File: config.mk
export PLATFORM = asap7
export DESIGN_NAME = feature_frame_assembler
export DESIGN_NICKNAME = d
export VERILOG_FILES = /design/src/rtl/feature_frame_assembler.sv
export SDC_FILE = /design/constraint.sdc
export NUM_CORES = 2
export LEC_CHECK = 0
export ABC_AREA = 1
export BUFFER_PORTS_ARGS = -buffer_cell BUFx2_ASAP7_75t_R
export CORE_UTILIZATION = 32
export CORNER = BC
export DETAILED_ROUTE_END_ITERATION = 16
export HOLD_SLACK_MARGIN = 8.0
export SLEW_MARGIN = 20
export SYNTH_ARGS = -nofsm -noshare
export SYNTH_HDL_FRONTEND = slang
export SYNTH_SLANG_ARGS = --single-unit
File: constraint.sdc
# times in ps, capacitances in fF
create_clock -name clk -period 540 [get_ports clk]
set_input_delay 81 -clock clk [delete_from_list [all_inputs] [get_ports clk]]
set_output_delay 81 -clock clk [all_outputs]
set_load 1 [all_outputs]
File: src/rtl/feature_frame_assembler.sv
// rtl/feature_frame_assembler.sv - collects a fixed-length frame of feature words into a parallel vector
module feature_frame_assembler #(
    parameter int DATA_WIDTH = 32,
    parameter int N_FEATURES = 28
) (
    input  logic                                   clk,
    input  logic                                   rst,
    input  logic [DATA_WIDTH-1:0]                  s_data,
    input  logic                                   s_valid,
    input  logic                                   s_last,
    output logic                                   s_ready,
    output logic [N_FEATURES-1:0][DATA_WIDTH-1:0]  pkt_features,
    output logic                                   pkt_valid,
    output logic                                   err_short,
    output logic                                   err_long,
    output logic [15:0]                            frame_count,
    output logic [15:0]                            err_count
);

    localparam int IDX_W = (N_FEATURES > 1) ? $clog2(N_FEATURES) : 1;
    localparam logic [IDX_W-1:0] IDX_LAST = IDX_W'(N_FEATURES - 1);

    typedef enum logic [1:0] {
        COLLECT = 2'd0,
        DRAIN   = 2'd1,
        EMIT    = 2'd2
    } state_t;

    state_t                                 state_q, state_d;
    logic [IDX_W-1:0]                       idx_q, idx_d;
    logic [N_FEATURES-1:0][DATA_WIDTH-1:0]  buf_q, buf_d;
    logic [N_FEATURES-1:0][DATA_WIDTH-1:0]  feat_q, feat_d;
    logic                                   pkt_valid_q, pkt_valid_d;
    logic                                   err_short_q, err_short_d;
    logic                                   err_long_q, err_long_d;
    logic [15:0]                            frame_count_q, frame_count_d;
    logic [15:0]                            err_count_q, err_count_d;
    logic                                   accept;

    function automatic logic [15:0] sat_inc(input logic [15:0] v);
        return (v == 16'hFFFF) ? v : v + 16'd1;
    endfunction

    // Handshake: the EMIT cycle and reset both hold off the upstream source.
    always_comb begin
        s_ready = !rst && (state_q != EMIT);
        accept  = s_valid && s_ready;
    end

    // Next-state logic: the output vector and frame count are loaded on entry to EMIT so
    // they are already valid while pkt_valid is high.
    always_comb begin
        state_d       = state_q;
        idx_d         = idx_q;
        buf_d         = buf_q;
        feat_d        = feat_q;
        pkt_valid_d   = 1'b0;
        err_short_d   = 1'b0;
        err_long_d    = 1'b0;
        frame_count_d = frame_count_q;
        err_count_d   = err_count_q;
        case (state_q)
            COLLECT: begin
                if (accept) begin
                    buf_d[idx_q] = s_data;
                    if (s_last) begin
                        idx_d = '0;
                        if (idx_q == IDX_LAST) begin
                            state_d       = EMIT;
                            feat_d        = buf_d;
                            pkt_valid_d   = 1'b1;
                            frame_count_d = sat_inc(frame_count_q);
                        end else begin
                            err_short_d = 1'b1;
                            err_count_d = sat_inc(err_count_q);
                        end
                    end else if (idx_q == IDX_LAST) begin
                        state_d = DRAIN;
                        idx_d   = '0;
                    end else begin
                        idx_d = idx_q + 1'b1;
                    end
                end
            end
            DRAIN: begin
                if (accept && s_last) begin
                    state_d     = COLLECT;
                    err_long_d  = 1'b1;
                    err_count_d = sat_inc(err_count_q);
                end
            end
            EMIT: begin
                state_d = COLLECT;
            end
            default: begin
                state_d = COLLECT;
                idx_d   = '0;
            end
        endcase
    end

    // State register with synchronous reset; the collect buffer needs no reset because
    // every good frame overwrites all entries before it is emitted.
    always_ff @(posedge clk) begin
        buf_q <= buf_d;
        if (rst) begin
            state_q       <= COLLECT;
            idx_q         <= '0;
            feat_q        <= '0;
            pkt_valid_q   <= 1'b0;
            err_short_q   <= 1'b0;
            err_long_q    <= 1'b0;
            frame_count_q <= '0;
            err_count_q   <= '0;
        end else begin
            state_q       <= state_d;
            idx_q         <= idx_d;
            feat_q        <= feat_d;
            pkt_valid_q   <= pkt_valid_d;
            err_short_q   <= err_short_d;
            err_long_q    <= err_long_d;
            frame_count_q <= frame_count_d;
            err_count_q   <= err_count_d;
        end
    end

    // Pulses are masked while reset is asserted so a reset landing on EMIT shows no event.
    always_comb begin
        pkt_features = feat_q;
        pkt_valid    = pkt_valid_q && !rst;
        err_short    = err_short_q && !rst;
        err_long     = err_long_q && !rst;
        frame_count  = frame_count_q;
        err_count    = err_count_q;
    end

endmodule

# Word level (Yosys, flattened, before mapping)
# Index checks and enable logic that the tools add are counted.
# totals
reg_bits	1834
latch_bits	0
ram_bits	0
mem_bits_ro	0
inputBits	36
output_inout_bits	932
word_cells	126
mem_count	0
# classes
n_addsub	3
multipliers	0
div_mod_pow	0
magnitude_cmp	2
eq_ne	11
shifts	0
n_mux	22
bitwise	6
reduce_logical	19
# ops
cell	count
$bwmux W896	1
$demux W32 S5	1
$mux W16	5
$add A16 B1 Y16 const B	2
$eq A16 B16 Y1 const B	2
$mux W32	1
$pmux W16 S2	1
$mux W5	3
$ne A2 B2 Y1 const B	6
$mux W2	5
$pmux W5 S2	1
$reduce_and A5 Y1	2
$logic_and A1 B1 Y1	7
$lt A5 B6 Y1 const B	1
$not A1 Y1	6
$add A5 B1 Y5 const B	1
$eq A5 B5 Y1 const B	1
$ge A5 B1 Y1 const B	1
$pmux W2 S2	1
$reduce_and A2 Y1	2
$reduce_and A4 Y1	1
$reduce_or A2 Y1	2
$reduce_or A4 Y1	1
$mux W1	3
6 further kinds	6

# Longest topological paths before layout
# logic_depth
depth_word	6
depth_mapped	11
ltp_nobuf	9

# Least setup slack after synthesis
# OpenSTA, ideal clock, no wires.
# synth_timing
kind	in2reg
start	input rst
end	register feat_q (netlist bit pkt_features[736])
setup_ps	14.6
arrival_time_ps	247.2
required_ps	525.4
path_slack_ps	278.2
cell_stages	9
path_buffers	3
path_cell_list	BUFx2 -> AOI21x1 -> NAND2x2 -> NOR3x1 -> INVx2 -> BUFx2 -> BUFx2 -> OAI21x1 -> AOI21x1
# synth_via
elab_chain_cells	4
# synth_rtl
element	line	source
start, declared	7	input logic rst,
$logic_not A1 Y1	46	s_ready = !rst && (state_q != EMIT);
$logic_and A1 B1 Y1	46	
net s_ready	11	output logic s_ready,
$logic_and A1 B1 Y1	47	accept = s_valid && s_ready;
$reduce_and A4 Y1 (no source line)	--	
end signal, assigned	118	feat_q <= feat_d;
end, declared	32	logic [N_FEATURES-1:0][DATA_WIDTH-1:0] feat_q, feat_d;
# The timed path passes the listed nets, and every way through them passes these cells.
# A chain may end at the register's enable or synchronous reset.

# Worst setup path in the final report
# layout_timing
start	register state_q[0]
end	register buf_q[58] (netlist bit)
# layout_via
elab_chain_cells	4
elab_cells_between_ends	5
classes_between	eq/ne: 1; reduce/logical: 4
# layout_rtl
element	line	source
start, declared	29	state_t state_q, state_d;
start signal, assigned	116	state_q <= state_d;
$ne A2 B2 Y1	46	
$logic_and A1 B1 Y1	46	
$logic_and A1 B1 Y1	47	
$reduce_and A2 Y1 (no source line) *	--	
end signal, assigned	105	buf_q <= buf_d;
end, declared	31	logic [N_FEATURES-1:0][DATA_WIDTH-1:0] buf_q, buf_d;
# Every way passes the cells marked *; elsewhere a longest branch is shown, timed or not.

==> flow_metrics.py <==
metrics = {
    "status": {
        "status": "finished clean",
    },
    "clock_network": {
        "clk_latency_ps": 104,
        "cts_setup_buffers": 0,
        "cts.sink_count": 1834,
        "tritoncts": "built",
        "path_clk_slew_ps": 17,
        "cts-root-buf": "BUFx16f",
        "clk_path_buf_depth": 4,
        "cts-htree-levels": 3,
        "cts-buffers-inserted": 104,
    },
    "setup_path": {
        "cp-end-kind": "flop",
        "path_cells": "NAND2x1, INVx1, NAND3x2, INVx3, BUFx6f, AO21x1",
        "cp-start-kind": "flop",
        "crit_type": "flop to flop",
        "arrival_ps": 507,
        "path_max_fanout": 77,
        "cpPeakStageDelay_ps": 56,
        "worstPathRequired_ps": 633,
        "slowest_stage": "INVx3",
    },
    "global_routing": {
        "overflow": 0,
        "grt_pass1_wl_um": 51900,
        "grt_start_max_net_pins": 105,
        "grt_pass1_vias": 74900,
        "grt_usage_pct": 10.3,
    },
    "layout": {
        "fillerInstances": 17500,
        "num-nets-final": 10300,
        "diodes": 0,
        "syn2layout_area_growth_pct": 9.80,
        "layout-drive-gt1-share_pct": 27.8,
    },
    "detailed_routing": {
        "drc": 0,
        "drt_iter0_markers": 1724,
        "firstDrtPassIters": 4,
        "ant_nets": 0,
        "vias": 86900,
        "vias_per_cell": 7.86,
        "routed_wl_um": 37400,
        "wl_per_cell_um": 3.38,
    },
    "floorplan": {
        "initial_core_util_pct": 32.2,
        "dieArea_um2": 4180,
        "core_area_um2": 3910,
        "fp.dieW_um": 64.7,
        "die_y_um": 64.7,
        "io_pins": 968,
        "rows": 231,
    },
    "pwr": {
        "power_density_nw_per_um2": 8180,
        "total_power_w": 0.0113,
        "leakage_nw": 927,
        "ir_worst_vdd_uv": 5530,
    },
    "sta": {
        "hold_viol": 0,
        "max-slew-margin-rel_pct": 14.8,
        "setup_tns_ps": 0,
        "final-setup-viol-count": 0,
        "period_minus_slack_ps": 414,
        "skew_ps": 15.5,
        "report.final.slew_viol_count": 0,
        "fmax_mhz": 2410,
        "rsz0062_at_grt": "false",
        "tightest_slew_ps": 273,
        "fin_crit_sh_pct": 76.7,
    },
    "synthesis": {
        "syn_avg_cell_area_um2": 0.129,
        "yosysMostFrequentCell": "DFFHQNx1",
        "synth_top_area_share_pct": 42.5,
        "ys_async_sr_fraction_pct": 0,
        "synth.distinct_cells": 26,
        "synthesis.yosys.warnings": 1,
        "synth.net_count": 9764,
        "ys_ff_latch": 1834,
        "syn_area_um2": 1260,
        "synthTopCellsByCount": "1,834 x DFFHQNx1, 1,367 x INVx1, 1,118 x NAND2x1",
        "netlist_instances": 9728,
        "synth_flop_cell": "DFFHQNx1",
        "ys_top_cells_by_area": "DFFHQNx1 43%, AOI21x1 8.2%, NAND2x1 7.8%",
        "ys_seq_area_share_pct": 42.5,
        "yosysTopAreaCell": "DFFHQNx1",
    },
    "worst_hold_path": {
        "hold_class": "input port to flop",
    },
    "placed_design": {
        "place_congestion": 0.584,
        "dpl.hpwl_um": 26400,
        "io_buffers": 967,
    },
    "run": {
        "drv_cap": 0,
    },
}
layout by cell type (no fill, tap or decap), types with 2 or more instances in the layout:
master,instances
BUFx3,167
AOI211x1,526
INVx3,17
NAND2x2,12
OAI21x1,564
AND3x1,10
INVx6,5
INVx1,1364
BUFx16f,24
BUFx12,16
CKINVDCx12,2
NOR2x1,708
AND4x1,3
CKINVDCx5p33,4
NOR2x2,18
BUFx6f,69
AO21x1,471
NOR3x1,4
OA21x2,574
INVx2,4
NAND3x1,7
AND2x2,831
DFFHQNx1,1834
BUFx4f,15
AOI21x1,889
XOR2x2,17
BUFx2,989
BUFx24,103
NAND2x1,1108
INVx5,6
NAND3x2,4
area by class of cell:
type                    count  area (µm²)  share of cell area (%)
multi-input cells        5748         604                    43.8
flip-flops and latches   1834         535                    38.7
clock inverters            32        5.23                   0.379
clock buffers             156        54.2                    3.93
well taps                 695        20.3                    1.47
inverters                1373        60.3                    4.37
repair buffers           1229         101                    7.33
per-layer routing:
layer / wire length, µm / GRT usage, % / part of all wire (%)
M2: 15200 / 25.6 / 41
M3: 17100 / 19.9 / 46
M4: 3960 / 2.94 / 11
M5: 1140 / 1.87 / 3.1
M6: 0 / 0 / 0
M7: 1 / 0 / 0.0027
stage by stage:
stage | setup WS, ps | instances | utilization [%] | area [µm²] | hold slack [ps]
after floorplan | 278 | 9728 | - | 1260 | 35.1
after global placement | 141 | 10900 | 33.7 | 1310 | 36.2
after detailed placement | 144 | 10900 | 33.7 | 1320 | 36.2
after CTS | 152 | 11100 | 35.2 | 1380 | 8.61
after global routing | 125 | 11100 | 35.3 | 1380 | 21.3
final | 126 | 11100 | 35.3 | 1380 | 31.9
flip-flops by register name, summed over array words and instances, names as in the netlist:
signal / flops
err_short_q: 1
err_count: 16
state_q: 2
pkt_valid_q: 1
buf_q: 896
idx_q: 5
frame_count: 16
err_long_q: 1
pkt_features: 896
power by group:
part	internal, W	total [W]	switching, W
Clock	0.00304	0.00503	0.00200
Sequential	0.00530	0.00534	0.0000473
Combinational	0.000321	0.000921	0.000599
Total	0.00865	0.0113	0.00264
final timing paths:
kind	startpoint	slack [ps]	cells past startpoint	to
min	s_data[22]	32	4	buf_q[566]
max reg2reg	state_q[0]	126	6	buf_q[58]
min reg2reg	pkt_features[47]	36	1	pkt_features[47]
max	state_q[0]	126	6	buf_q[58]
critical path: cells and delay by family (launching register included):
kind,cells,cell delay (ps)
and+or+nand+nor,2,70
buffers and inverters,3,117
DFF,1,54
AOI/OAI and AO/OA,1,41
kinds of logic after synthesis:
kind of cell	share of synthesized area, %
AOI/OAI and AO/OA	28.7
xor gates and xnor gates	0.217
buffers and inverters	9.48
DFF	42.5
and+or+nand+nor	19.0
timing repair:
| action | in CTS | in global routing |
|---|---|---|
| hold buffers | 9 | 0 |
| resized for setup | 0 | 0 |
| endpoints found under the hold margin | 21 | 0 |
No activity file was read; power rests on OpenSTA's default activity.
